--- config.mk ---
export PLATFORM = asap7
export DESIGN_NAME = kc705_ethernet_rx_cmd_unpacker
export DESIGN_NICKNAME = d
export VERILOG_FILES = /design/src/rtl/kc705_eth_pkg.sv /design/src/rtl/kc705_axis_byte_to_word.sv /design/src/rtl/kc705_ethernet_rx_cmd_unpacker.sv
export SDC_FILE = /design/constraint.sdc
export NUM_CORES = 1
export LEC_CHECK = 0
export ABC_AREA = 1
export BUFFER_PORTS_ARGS = -buffer_cell BUFx2_ASAP7_75t_R
export CAP_MARGIN = 20
export CORE_MARGIN = 1.5
export CORE_UTILIZATION = 50
export CORNER = BC
export DETAILED_ROUTE_END_ITERATION = 10
export PLACE_DENSITY = 0.75
export SKIP_LAST_GASP = 1
export SYNTH_ARGS = -nofsm -noshare
export SYNTH_HDL_FRONTEND = slang
export SYNTH_SLANG_ARGS = --single-unit
--- constraint.sdc ---
# times in ps, capacitances in fF
create_clock -name axi_tclk -period 206 [get_ports axi_tclk]
set_input_delay 41.2 -clock axi_tclk [delete_from_list [all_inputs] [get_ports axi_tclk]]
set_output_delay 41.2 -clock axi_tclk [all_outputs]
set_load 2 [all_outputs]
--- src/rtl/kc705_eth_pkg.sv ---
// Shared definitions for the KC705 Ethernet command path: default field
// lengths and the RX unpacker state encoding.
package kc705_eth_pkg;

  localparam int REG_WIDTH     = 4;
  localparam int NUM_REG       = 6;
  localparam int CMD_LENGTH    = 4;
  localparam int PKT_ID_LENGTH = 4;

  typedef enum logic [1:0] {
    ST_CMD   = 2'd0,
    ST_ID    = 2'd1,
    ST_REGS  = 2'd2,
    ST_DRAIN = 2'd3
  } rx_state_t;

  function automatic int max3(input int a, input int b, input int c);
    int m;
    m = (a > b) ? a : b;
    return (m > c) ? m : c;
  endfunction

endpackage

--- src/rtl/kc705_axis_byte_to_word.sv ---
// Big-endian byte accumulator: each accepted byte shifts in at the LSB end,
// word_done flags the byte that completes a NUM_BYTES-byte field.
module kc705_axis_byte_to_word
  import kc705_eth_pkg::*;
#(
  parameter int NUM_BYTES = 4,
  parameter int CNT_W     = 3
) (
  input  logic                   axi_tclk,
  input  logic                   axi_tresetn,
  input  logic                   clr,
  input  logic                   shift_en,
  input  logic [7:0]             byte_in,
  output logic [8*NUM_BYTES-1:0] word,
  output logic                   word_done
);

  localparam logic [CNT_W-1:0] LAST_CNT = CNT_W'(NUM_BYTES - 1);

  logic [8*NUM_BYTES-1:0] word_reg;
  logic [CNT_W-1:0]       cnt_reg;

  assign word      = word_reg;
  assign word_done = shift_en && (cnt_reg == LAST_CNT);

  // clr only rewinds the counter; the held word stays visible until overwritten
  always_ff @(posedge axi_tclk) begin
    if (!axi_tresetn) begin
      word_reg <= '0;
      cnt_reg  <= '0;
    end else begin
      if (shift_en)
        word_reg <= (word_reg << 8) | (8*NUM_BYTES)'(byte_in);
      if (clr || word_done)
        cnt_reg <= '0;
      else if (shift_en)
        cnt_reg <= cnt_reg + 1'b1;
    end
  end

endmodule

--- src/rtl/kc705_ethernet_rx_cmd_unpacker.sv ---
// Splits each RX payload packet into command word, packet ID and a stream of
// register words, flagging packets that end early or run long.
module kc705_ethernet_rx_cmd_unpacker
  import kc705_eth_pkg::*;
#(
  parameter int REG_WIDTH     = kc705_eth_pkg::REG_WIDTH,
  parameter int NUM_REG       = kc705_eth_pkg::NUM_REG,
  parameter int CMD_LENGTH    = kc705_eth_pkg::CMD_LENGTH,
  parameter int PKT_ID_LENGTH = kc705_eth_pkg::PKT_ID_LENGTH
) (
  input  logic                       axi_tclk,
  input  logic                       axi_tresetn,
  input  logic [7:0]                 s_axis_tdata,
  input  logic                       s_axis_tvalid,
  input  logic                       s_axis_tlast,
  output logic                       s_axis_tready,
  output logic [8*REG_WIDTH-1:0]     reg_map_axis_tdata,
  output logic                       reg_map_axis_tvalid,
  output logic                       reg_map_axis_tlast,
  input  logic                       reg_map_axis_tready,
  output logic [8*CMD_LENGTH-1:0]    cmd_word,
  output logic [8*PKT_ID_LENGTH-1:0] pkt_id,
  output logic                       cmd_valid,
  output logic                       pkt_short_err,
  output logic                       pkt_long_err
);

  localparam int BYTE_CNT_W = $clog2(max3(REG_WIDTH, CMD_LENGTH, PKT_ID_LENGTH) + 1);
  localparam int REG_IDX_W  = $clog2(NUM_REG + 1);
  localparam logic [REG_IDX_W-1:0] LAST_REG = REG_IDX_W'(NUM_REG - 1);

  rx_state_t              state_reg, state_next;
  logic [REG_IDX_W-1:0]   reg_idx_reg, reg_idx_next;
  logic [8*REG_WIDTH-1:0] out_data_reg, reg_acc_word, reg_word_next;
  logic                   out_valid_reg, out_last_reg;
  logic                   cmd_valid_reg, short_err_reg, long_err_reg;
  logic                   cmd_valid_next, short_err_next, long_err_next, word_load;
  logic                   byte_acc, field_clr;
  logic                   cmd_shift, id_shift, reg_shift;
  logic                   cmd_done, id_done, reg_done;

  assign s_axis_tready = !out_valid_reg | reg_map_axis_tready;
  assign byte_acc      = s_axis_tvalid & s_axis_tready;
  assign field_clr     = byte_acc & s_axis_tlast;
  assign cmd_shift     = byte_acc && (state_reg == ST_CMD);
  assign id_shift      = byte_acc && (state_reg == ST_ID);
  assign reg_shift     = byte_acc && (state_reg == ST_REGS);
  // completed register word, captured in the same edge as its final byte
  assign reg_word_next = (reg_acc_word << 8) | (8*REG_WIDTH)'(s_axis_tdata);

  kc705_axis_byte_to_word #(.NUM_BYTES(CMD_LENGTH), .CNT_W(BYTE_CNT_W)) u_cmd_acc (
    .axi_tclk(axi_tclk), .axi_tresetn(axi_tresetn), .clr(field_clr), .shift_en(cmd_shift),
    .byte_in(s_axis_tdata), .word(cmd_word), .word_done(cmd_done)
  );

  kc705_axis_byte_to_word #(.NUM_BYTES(PKT_ID_LENGTH), .CNT_W(BYTE_CNT_W)) u_id_acc (
    .axi_tclk(axi_tclk), .axi_tresetn(axi_tresetn), .clr(field_clr), .shift_en(id_shift),
    .byte_in(s_axis_tdata), .word(pkt_id), .word_done(id_done)
  );

  kc705_axis_byte_to_word #(.NUM_BYTES(REG_WIDTH), .CNT_W(BYTE_CNT_W)) u_reg_acc (
    .axi_tclk(axi_tclk), .axi_tresetn(axi_tresetn), .clr(field_clr), .shift_en(reg_shift),
    .byte_in(s_axis_tdata), .word(reg_acc_word), .word_done(reg_done)
  );

  always_comb begin
    state_next     = state_reg;
    reg_idx_next   = reg_idx_reg;
    word_load      = 1'b0;
    cmd_valid_next = 1'b0;
    short_err_next = 1'b0;
    long_err_next  = 1'b0;
    if (byte_acc) begin
      case (state_reg)
        ST_CMD: begin
          if (s_axis_tlast) begin
            short_err_next = 1'b1;
          end else if (cmd_done) begin
            state_next = ST_ID;
          end
        end
        ST_ID: begin
          if (s_axis_tlast) begin
            short_err_next = 1'b1;
            state_next     = ST_CMD;
          end else if (id_done) begin
            cmd_valid_next = 1'b1;
            state_next     = ST_REGS;
          end
        end
        ST_REGS: begin
          word_load = reg_done;
          // a tlast that completes the final register is a well-formed end
          if (reg_done && (reg_idx_reg == LAST_REG)) begin
            reg_idx_next = '0;
            state_next   = s_axis_tlast ? ST_CMD : ST_DRAIN;
          end else if (s_axis_tlast) begin
            short_err_next = 1'b1;
            reg_idx_next   = '0;
            state_next     = ST_CMD;
          end else if (reg_done) begin
            reg_idx_next = reg_idx_reg + 1'b1;
          end
        end
        ST_DRAIN: begin
          if (s_axis_tlast) begin
            long_err_next = 1'b1;
            state_next    = ST_CMD;
          end
        end
        default: state_next = ST_CMD;
      endcase
    end
  end

  always_ff @(posedge axi_tclk) begin
    if (!axi_tresetn) begin
      state_reg     <= ST_CMD;
      reg_idx_reg   <= '0;
      out_data_reg  <= '0;
      out_valid_reg <= 1'b0;
      out_last_reg  <= 1'b0;
      cmd_valid_reg <= 1'b0;
      short_err_reg <= 1'b0;
      long_err_reg  <= 1'b0;
    end else begin
      state_reg     <= state_next;
      reg_idx_reg   <= reg_idx_next;
      cmd_valid_reg <= cmd_valid_next;
      short_err_reg <= short_err_next;
      long_err_reg  <= long_err_next;
      if (word_load) begin
        out_data_reg  <= reg_word_next;
        out_last_reg  <= (reg_idx_reg == LAST_REG);
        out_valid_reg <= 1'b1;
      end else if (reg_map_axis_tready) begin
        out_valid_reg <= 1'b0;
        out_last_reg  <= 1'b0;
      end
    end
  end

  assign reg_map_axis_tdata  = out_data_reg;
  assign reg_map_axis_tvalid = out_valid_reg;
  assign reg_map_axis_tlast  = out_last_reg;
  assign cmd_valid           = cmd_valid_reg;
  assign pkt_short_err       = short_err_reg;
  assign pkt_long_err        = long_err_reg;

endmodule

======== After elaboration in Yosys (flattened, before gate mapping) ========
Cells that the tools add are included.
cells by class
  add/sub/neg operators ................... 4
  equality and inequality tests ........... 10
  multiplexer cells ....................... 20
  bitwise operators ....................... 9
  reductions and logical operators ........ 23
operators with widths
  kind                                                    number
  OR 32 x 8 -> 32 bit                                     3
  2-to-1 mux 2 bit                                        7
  adder 3 x 1 -> 3 bit (second input constant)            4
  equality test 3 x 2 -> 1 bit (second input constant)    3
  2-to-1 mux 3 bit                                        3
  2-to-1 mux 1 bit                                        8
  case mux 2 bit (4 select lines)                         1
  OR reduction 2 bit                                      4
  logical AND 1 bit                                       7
  AND reduction 3 bit                                     2
  equality test 2 bit (second input constant)             2
  AND reduction 4 bit                                     1
  OR reduction 4 bit                                      1
  equality test 3 bit (second input constant)             1
  logical OR 1 bit                                        3
  inequality test 3 x 2 -> 1 bit (second input constant)  1
  NOT 1 bit                                               3
  nonzero test 3 bit                                      1
  bitwise AND 1 bit                                       2
  equality test 2 x 1 -> 1 bit (second input constant)    1
  zero test 2 bit                                         1
  inequality test 2 x 1 -> 1 bit (second input constant)  1
  inequality test 2 bit (second input constant)           1
  case mux 1 bit (2 select lines)                         1
  other kinds (4)                                         4
storage, ports and cells
  register bits ........................... 139
  input bits .............................. 13
  output and inout bits ................... 102
  word-level logic and storage cells ...... 80

======== Depth between registers and ports, before layout ========
Gate-level depths: netlist of the first run.
  depth in word-level cells ............... 8
  mapped depth ............................ 8
  mapped depth without buffers ............ 8

======== Hierarchy ========
Synthesis of the first run repeated with hierarchy kept, for this count alone.
unflattened totals
  cell total of the unflattened synthesis .. 686
  area total of the unflattened synthesis .. 95.907 um^2
by module, submodules not included
  module                          times used  cells an instance  area each (um^2)  sequential area each (um^2)
  kc705_axis_byte_to_word         3           154                22.366            10.206
  kc705_ethernet_rx_cmd_unpacker  1           224                28.810            12.247

======== Least setup slack after synthesis of the first run ========
No wires, ideal clock.
  path kind ............................... register -> register
  from .................................... reg state_reg[1]
  to ...................................... reg out_data_reg[15], in the netlist reg_map_axis_tdata[15]
  setup time .............................. 14.8 ps
  arrival time ............................ 178.8 ps
  required time ........................... 191.2 ps
  path slack .............................. 12.4 ps
  stages on the path, launching flop included .. 9
  path buffers ............................ 1
  clock period less this slack ............ 193.6 ps
  cell sequence ........................... DFFHQNx1 > INVx2 > NAND2x1 > NOR2x2 > NAND2x2 > INVx3 > BUFx6f > AO21x1 > AOI21x1
between the ends
  longest elaborated chain between the ends .. 5
RTL lines
  item                      line                                                                        text
  start: declaration        kc705_ethernet_rx_cmd_unpacker.sv:32                                        rx_state_t state_reg, state_next;
  start signal: assignment  kc705_ethernet_rx_cmd_unpacker.sv:127                                       state_reg <= state_next;
  equality test 2 bit *     kc705_ethernet_rx_cmd_unpacker.sv:47, kc705_ethernet_rx_cmd_unpacker.sv:74
  logical AND 1 bit         kc705_ethernet_rx_cmd_unpacker.sv:47                                        assign reg_shift = byte_acc && (state_reg == ST_REGS);
  logical AND 1 bit         kc705_axis_byte_to_word.sv:24                                               assign word_done = shift_en && (cnt_reg == LAST_CNT);
  2-to-1 mux 1 bit *        kc705_ethernet_rx_cmd_unpacker.sv:74                                        case (state_reg)
  2-to-1 mux 1 bit *        kc705_ethernet_rx_cmd_unpacker.sv:73                                        if (byte_acc) begin
  end signal: assignment    kc705_ethernet_rx_cmd_unpacker.sv:133                                       out_data_reg <= reg_word_next;
  end: declaration          kc705_ethernet_rx_cmd_unpacker.sv:34                                        logic [8*REG_WIDTH-1:0] out_data_reg, reg_acc_word, reg_word_next;
Every way passes the cells marked *; elsewhere a longest branch is shown, timed or not.
A chain may end at the register's enable or synchronous reset.

======== Worst setup path in the final report of the first run ========
  from .................................... reg state_reg[1]
  to ...................................... reg out_data_reg[12], in the netlist reg_map_axis_tdata[12]
The elaborated chain is that of the path after synthesis.

==> metrics.cfg, run 1 <==
[drt]
wire_per_inst_um=1.857
wl_m3_um=777
m2Wirelength_um=625
total_length_of_routed_m4_wires_um=110
drc=0
route.top_layer_used=M5
antenna_left=0
vias=5541
drt-initial-drc-count=168
via_density=6.542
finalWirelength_mm=1.573
firstDrtPassIters=3

[cells_and_area]
areaGrowthSynthToFinish_pct=19.74
layout.cells.most_common_list=DFFHQNx1_ASAP7_75t_R, INVx1_ASAP7_75t_R, BUFx2_ASAP7_75t_R
layout.core_utilization_pct=61.79
design.final.nets=757
commonest_non_fill_non_tap_cell_in_the_layout=DFFHQNx1_ASAP7_75t_R
layout.cell_area.non_filler_um2=97.80
instances_no_fill=847
nFillCells=826
insertedDiodeCount=0
drive_above_1_share_pct=36.56

[synth]
synth.ff_latch_count=139
synth_top_area_share_pct=49.63
synth_area_um2=81.68
syn-num-nets=640
syn_inst_count=627
synth_area_per_cell_um2=0.1303
synth_area_leaders=DFFHQNx1_ASAP7_75t_R, AOI21x1_ASAP7_75t_R, OA21x2_ASAP7_75t_R
yosysSeqAreaShare_pct=49.63
yosysWarningCount=1
synth_cell_types=24
synthDominantAreaCellType=DFFHQNx1_ASAP7_75t_R

[clock_network]
clk_pin_slew_worst_paths_ps=11
clock_tree.htree_level_count=4
cts_sinks=139
insertion_delay_ps=61
tritoncts=built
cts_root_buffer=BUFx4_ASAP7_75t_R
cts_buffers=17
clockBufferDepth=2
number_of_post_cts_setup_repair_buffers=0

[worst_hold_path]
hold_class=in2reg

[place]
gpl.final_weighted_congestion=0.5574
place_hpwl_mm=1.144
placement.io_buffers=114
dp_cells=809
placed_cell_area_um2=91.72

[power_and_ir_drop]
power.switching_mw=0.4827
power.internal_mw=1.811
p_seq_share_pct=45.7
power.switching_fraction_pct=21.04
ir_worst_vdd_mv=7.322
areal_power_density_over_the_cells_mw_per_mm2=23460
pwr-share-comb_pct=6.1
pwr-share-clk_pct=48.2
power_leakage_nw=63.10

[global_routing]
grt_start_max_net_pins=69
globalRoute.totalOverflow=0
grt_pass1_vias=5203
track_usage_pct=7.822
grt_pass1_wl_mm=2.508

[setup_path]
critPathCaptureType=flip-flop
critPathLaunchType=flip-flop
path_cells=INVx2 > NAND2x1 > NOR2x2 > NAND2x2 > INVx3 > AO21x1 > AOI21x1
worstSetupPathType=reg2reg
timing.critical_path.arrival_ps=242
worst-endpoint-required_ps=255
critical-path-max-stage-delay_ps=51
critPathSlowestCell=DFFHQNx1_ASAP7_75t_R
path_max_fanout=21

[sta]
timing_hold_violations_final=0
worst_case_headroom_to_the_max_slew_limit_pct=74.36
finalSetupViolCount=0
totalNegativeSetupSlack_ps=0
timing.final.max_slew_violations=0
achievable-frequency_mhz=5166
fin_skew_ps=3.401
timing_worst_slew_pin_value_ps=82.06
rsz0062_at_grt=no
final_period_minus_worst_setup_slack_ps=193.6
fin_crit_sh_pct=93.97

[die]
design.core.area_um2=158.3
die_height_um=15.78
initial_cell_density_of_the_core_pct=51.60
boundaryPins=115
core.rowCount=46
dieArea_um2=249.0
die-width_um=15.78

[run_status]
outcome=complete, no violations

[job]
maxCapViolations=0

[cell usage after synthesis, drive strengths merged]
library cell / n
AO31: 1
NAND3: 4
OAI21: 3
OA21: 68
AOI21: 66
AO21: 58
NOR3: 3
OR3: 2
AND3: 13
NAND2: 48
AND5: 1
AND2: 3
INV: 136
OA211: 32
BUF: 38
OR4: 1
NOR2: 11
DFFHQN: 139
[metal layers]
metal / vias up / track usage, %
M2: 2967 / 17.12
M6: 0 / 0
M3: 256 / 15.96
M5: 0 / 2.377
M4: 80 / 2.629
M7: - / 0
M1: 2238 / -
[final timing paths]
check | from | cells after the start | to | slack (ps)
worst max-delay path | state_reg[1] | 7 | reg_map_axis_tdata[12] | 12
worst min register to register | u_reg_acc.word[16] | 1 | reg_map_axis_tdata[24] | 36
worst min-delay path | reg_map_axis_tready | 3 | reg_map_axis_tlast | 4
worst max register to register | state_reg[1] | 7 | reg_map_axis_tdata[12] | 12
[area by class of cell]
type,count,area (um2),share of cell area (%)
clock buffers,27,5.278,5.397
clock inverters,3,0.2187,0.2236
inverters,136,5.992,6.127
multi-input cells,314,32.34,33.06
flip-flops and latches,139,40.53,41.44
well taps,92,2.683,2.743
repair buffers,136,10.76,11.00
[timing repair]
action | 4_1_cts | 5_1_grt
hold endpoints to repair | 8 | 0
hold buffers | 8 | 0
resized for setup | 0 | 0
[metrics by stage]
stage | power (mW) | setup WS, ps | hold slack [ps]
final | 2.294 | 12.41 | 4.197
after global routing | 2.341 | 5.776 | 0.9859
after CTS | 2.305 | 14.52 | 2.397
after detailed placement | 1.217 | 6.275 | 37.63
after global placement | 1.215 | 8.540 | 36.27
after floorplan | 1.181 | 12.42 | 35.13
[power groups by stage]
stage / clock network [mW] / registers [mW] / logic (mW)
2_1_floorplan: 0 / 1.08 / 0.103
3_3_place_gp: 0 / 1.08 / 0.136
3_5_place_dp: 0 / 1.08 / 0.138
4_1_cts: 1.11 / 1.05 / 0.142
5_1_grt: 1.14 / 1.05 / 0.148
6_report: 1.10 / 1.05 / 0.141
[cells by family after synthesis]
kind of cell	count (synthesis)	synth area share, %
AOI/OAI and AO/OA	228	29.42
buffers and inverters	174	10.85
DFF	139	49.63
and+or+nand+nor	86	10.10
[worst max-delay path, delay by kind of cell, from the launching register on]
family          cells  cell delay (ps)
flops               1               51
buf+inv             2               39
simple gates        3               50
compound gates      2               35
Note: power is estimated with default switching activity, not from simulation.
==> run 2, diff against run 1 <==
--- a/config.mk
+++ b/config.mk
@@ -12,6 +12,7 @@
 export CORE_UTILIZATION = 50
 export CORNER = BC
 export DETAILED_ROUTE_END_ITERATION = 10
+export HOLD_SLACK_MARGIN = 8.0
 export PLACE_DENSITY = 0.75
 export SKIP_LAST_GASP = 1
 export SYNTH_ARGS = -nofsm -noshare
==> metrics.cfg, run 2 (synthesized netlist as in run 1, its figures left out) <==
[run_status]
outcome=complete, no violations

[clock_network]
cts_buffers=17
clk_pin_slew_worst_paths_ps=11
cts_root_buffer=BUFx4_ASAP7_75t_R
cts_sinks=139
clockBufferDepth=2
number_of_post_cts_setup_repair_buffers=0
tritoncts=built
clock_tree.htree_level_count=4
insertion_delay_ps=61

[power_and_ir_drop]
power_leakage_nw=63.40
ir_worst_vdd_mv=7.328
total_power_mw=2.295
areal_power_density_over_the_cells_mw_per_mm2=23350

[die]
core.rowCount=46
die_height_um=15.78
initial_cell_density_of_the_core_pct=51.60
boundaryPins=115
design.core.area_um2=158.3
dieArea_um2=249.0
die-width_um=15.78

[drt]
finalWirelength_mm=1.573
via_density=6.557
antenna_left=0
firstDrtPassIters=4
wire_per_inst_um=1.842
vias=5600
drc=0
drt-initial-drc-count=160

[sta]
timing_hold_violations_final=0
final_period_minus_worst_setup_slack_ps=193.2
hold_ws_ps=10.85
worst_case_headroom_to_the_max_slew_limit_pct=74.96
achievable-frequency_mhz=5175
timing_worst_slew_pin_value_ps=80.12
rsz0062_at_grt=no
timing.final.max_slew_violations=0
fin_crit_sh_pct=93.80
fin_skew_ps=3.402
finalSetupViolCount=0
totalNegativeSetupSlack_ps=0

[setup_path]
path_cells=INVx2 > NAND2x1 > NOR2x2 > NAND2x2 > INVx3 > AO21x1 > AOI21x1
worst_path_dominant_cell_family=flip-flops
critical-path-max-stage-delay_ps=51
critPathLaunchType=flip-flop
worst-endpoint-required_ps=255
path_max_fanout=21
worstSetupPathType=reg2reg
critPathCaptureType=flip-flop
critPathSlowestCell=DFFHQNx1_ASAP7_75t_R
timing.critical_path.arrival_ps=242
worstPathBufferInverterCount=2

[place]
placement.io_buffers=114
placed_cell_area_um2=91.72
gpl.final_weighted_congestion=0.5574
place_hpwl_mm=1.144

[cells_and_area]
layout.cell_area.non_filler_um2=98.31
commonest_non_fill_non_tap_cell_in_the_layout=DFFHQNx1_ASAP7_75t_R
layout.core_utilization_pct=62.11
insertedDiodeCount=0
multi_input_combinational_cell_area_um2=32.34
layout.cells.most_common_list=DFFHQNx1_ASAP7_75t_R, INVx1_ASAP7_75t_R, BUFx2_ASAP7_75t_R
nFillCells=824
drive_above_1_share_pct=37.14
final-seq-area_um2=40.53
areaGrowthSynthToFinish_pct=20.37
design.final.nets=764

[global_routing]
grt_pass1_wl_mm=2.517
globalRoute.totalOverflow=0
track_usage_pct=7.845
grt_start_max_net_pins=69
grt_pass1_vias=5228

[worst_hold_path]
hold_class=in2reg

[job]
maxCapViolations=0

run 2: changes by cell type in the layout (fill, tap and decap cells not counted):
cell               change
BUFx2_ASAP7_75t_R      +7
run 2: final cells by class:
cell class | instances | area share [%]
sequential | 139 | 41.23
inverter | 136 | 6.095
clock buffer | 27 | 5.369
timing repair buffer | 143 | 11.46
clock inverter | 3 | 0.2225
tap | 92 | 2.729
multi-input combinational | 314 | 32.89
run 2: power by group:
group	switching, mW	internal (mW)	total [mW]	leakage, nW
logic	0.0801	0.0633	0.143	35.5
registers	0.00975	1.04	1.05	22.8
clock network	0.392	0.711	1.10	5.12
run 2: worst reg2reg max path, delay by kind of cell (launching register included):
| kind | cells | stage delay, ps |
|---|---|---|
| DFF | 1 | 51 |
| and+or+nand+nor | 3 | 51 |
| buffers and inverters | 2 | 39 |
| AOI/OAI and AO/OA | 2 | 41 |
run 2: routing by layer:
metal  vias up  wire length (um)  track usage, %  part of all wire, %
M1        2252                 -               -                    -
M2        3011               612           17.12                   39
M4          80               112           2.613                  7.1
M6           0                 0               0                    0
M5           0                60           2.377                  3.8
M3         257               787           16.07                   50
M7           -                 0               0                    0
run 2: path summary, 6_finish.rpt:
kind / from / end / slack, ps / cells after the start
worst max-delay path: state_reg[1] / reg_map_axis_tdata[12] / 13 / 7
worst min-delay path: s_axis_tdata[2] / u_id_acc.word[2] / 11 / 3
worst max register to register: state_reg[1] / reg_map_axis_tdata[12] / 13 / 7
worst min register to register: u_reg_acc.word[16] / reg_map_axis_tdata[24] / 36 / 1
run 2: what timing repair did:
item	CTS	global route
resized for setup	0	0
hold buffers	13	2
endpoints found under the hold margin	18	2
run 2: through the flow:
step | worst slack [ps] | instances
after floorplan | 12.42 | 627
after global routing | 5.776 | 854
after CTS | 14.52 | 852
final | 12.78 | 854
after detailed placement | 6.275 | 809
after global placement | 8.540 | 809
==> run 3, diff against run 2 <==
--- a/config.mk
+++ b/config.mk
@@ -13,7 +13,7 @@
 export CORNER = BC
 export DETAILED_ROUTE_END_ITERATION = 10
 export HOLD_SLACK_MARGIN = 8.0
-export PLACE_DENSITY = 0.75
+export PLACE_DENSITY = 0.72
 export SKIP_LAST_GASP = 1
 export SYNTH_ARGS = -nofsm -noshare
 export SYNTH_HDL_FRONTEND = slang
==> metrics.cfg, run 3 (synthesized netlist as in run 1, its figures left out) <==
[setup_path]
critPathCaptureType=flip-flop
timing.critical_path.arrival_ps=239
critPathLaunchType=flip-flop
worst-endpoint-required_ps=257
worstSetupPathType=reg2reg
path_max_fanout=17

[drt]
drt-initial-drc-count=118
firstDrtPassIters=4
wire_per_inst_um=1.825
antenna_left=0
via_density=6.362
vias=5478
total_length_of_routed_m4_wires_um=121
m2Wirelength_um=626
drc=0
finalWirelength_mm=1.571
wl_m3_um=759

[global_routing]
grt_pass1_wl_mm=2.524
grt_start_max_net_pins=63
grt_pass1_vias=5217
globalRoute.totalOverflow=0
track_usage_pct=7.897

[run_status]
outcome=complete, no violations

[sta]
hold_ws_ps=14.55
fin_crit_sh_pct=91.44
fin_skew_ps=3.548
worst_case_headroom_to_the_max_slew_limit_pct=67.67
finalSetupViolCount=0
timing.final.max_slew_violations=0
timing_worst_slew_pin_value_ps=103.5
totalNegativeSetupSlack_ps=0
final_period_minus_worst_setup_slack_ps=188.4
achievable-frequency_mhz=5309
rsz0062_at_grt=no
timing_hold_violations_final=0

[clock_network]
cts_root_buffer=BUFx4_ASAP7_75t_R
clockBufferDepth=2
insertion_delay_ps=61
cts_sinks=139
post_cts.resized_instances=0
tritoncts=built
clk_pin_slew_worst_paths_ps=12
clock_tree.htree_level_count=4
cts_buffers=17

[power_and_ir_drop]
total_power_mw=2.367
power_leakage_nw=64.02
areal_power_density_over_the_cells_mw_per_mm2=23920
ir_worst_vdd_mv=7.086

[job]
maxCapViolations=0

[die]
boundaryPins=115
initial_cell_density_of_the_core_pct=51.60
die-width_um=15.78
dieArea_um2=249.0
core.rowCount=46
design.core.area_um2=158.3
die_height_um=15.78

[cells_and_area]
areaGrowthSynthToFinish_pct=21.15
layout.cells.most_common_list=DFFHQNx1_ASAP7_75t_R, INVx1_ASAP7_75t_R, BUFx2_ASAP7_75t_R
design.final.nets=769
insertedDiodeCount=0
drive_above_1_share_pct=37.71
nFillCells=840
commonest_non_fill_non_tap_cell_in_the_layout=DFFHQNx1_ASAP7_75t_R

[worst_hold_path]
hold_class=in2reg

[place]
gpl.final_weighted_congestion=0.5560
place_hpwl_mm=1.125
placement.io_buffers=114

==> run 3: changes by cell type in the layout (fill, tap and decap cells not counted), sizes merged <==
cell / previous run / this run
BUF: 170 / 171
INV: 139 / 145
==> run 3: power by group <==
group / leakage [nW] / switching (mW) / total [mW] / internal, mW
registers: 22.8 / 0.00981 / 1.05 / 1.04
logic: 35.6 / 0.0798 / 0.144 / 0.0641
clock network: 5.58 / 0.441 / 1.17 / 0.734
total: 64.0 / 0.531 / 2.37 / 1.84
==> run 3: metal layers <==
layer  vias up  part of all wire, %  track usage [%]
M3         255                   48            15.56
M7           -                    0                0
M6           0                    0                0
M1        2264                    -                -
M5           0                  3.9            2.639
M2        2878                   40            17.53
M4          81                  7.7            2.866
==> run 3: through the flow <==
stage / cells / area (um2) / util [%] / setup slack, ps
after floorplan: 627 / 81.68 / - / 12.42
after global placement: 809 / 91.55 / 57.84 / 10.38
after detailed placement: 809 / 91.55 / 57.84 / 7.543
after CTS: 858 / 98.74 / 62.38 / 17.86
after global routing: 861 / 98.95 / 62.52 / 12.09
final: 861 / 98.95 / 62.52 / 17.64
==> run 3: repair_timing <==
| item | CTS | global route |
|---|---|---|
| hold buffers | 17 | 3 |
| endpoints found under the setup margin | 0 | 0 |
| endpoints found under the hold margin | 19 | 3 |
| setup buffers | 0 | 0 |
==> run 3: critical path: stages, from the launching register on <==
cell	delay [ps]
DFFHQNx1_ASAP7_75t_R	52
NAND2x1_ASAP7_75t_R	27
NOR2x2_ASAP7_75t_R	17
NAND2x2_ASAP7_75t_R	14
INVx3_ASAP7_75t_R	19
BUFx3_ASAP7_75t_R	30
AOI21x1_ASAP7_75t_R	12
==> run 3: final timing paths <==
path,startpoint,end,slack [ps],cells after the start
min reg2reg,u_reg_acc.word[22],reg_map_axis_tdata[30],36,1
min,s_axis_tdata[0],reg_map_axis_tdata[0],15,4
max reg2reg,state_reg[0],reg_map_axis_tdata[10],18,6
max,state_reg[0],reg_map_axis_tdata[10],18,6
==> run 3: final cells by class <==
cell class              instances  area [um2]  area share, %
flip-flops and latches        139       40.53          40.96
well taps                      92       2.683          2.711
clock inverters                 9      0.8019         0.8104
inverters                     136       5.992          6.056
repair buffers                148       11.46          11.58
clock buffers                  23       5.147          5.201
multi-input cells             314       32.34          32.68
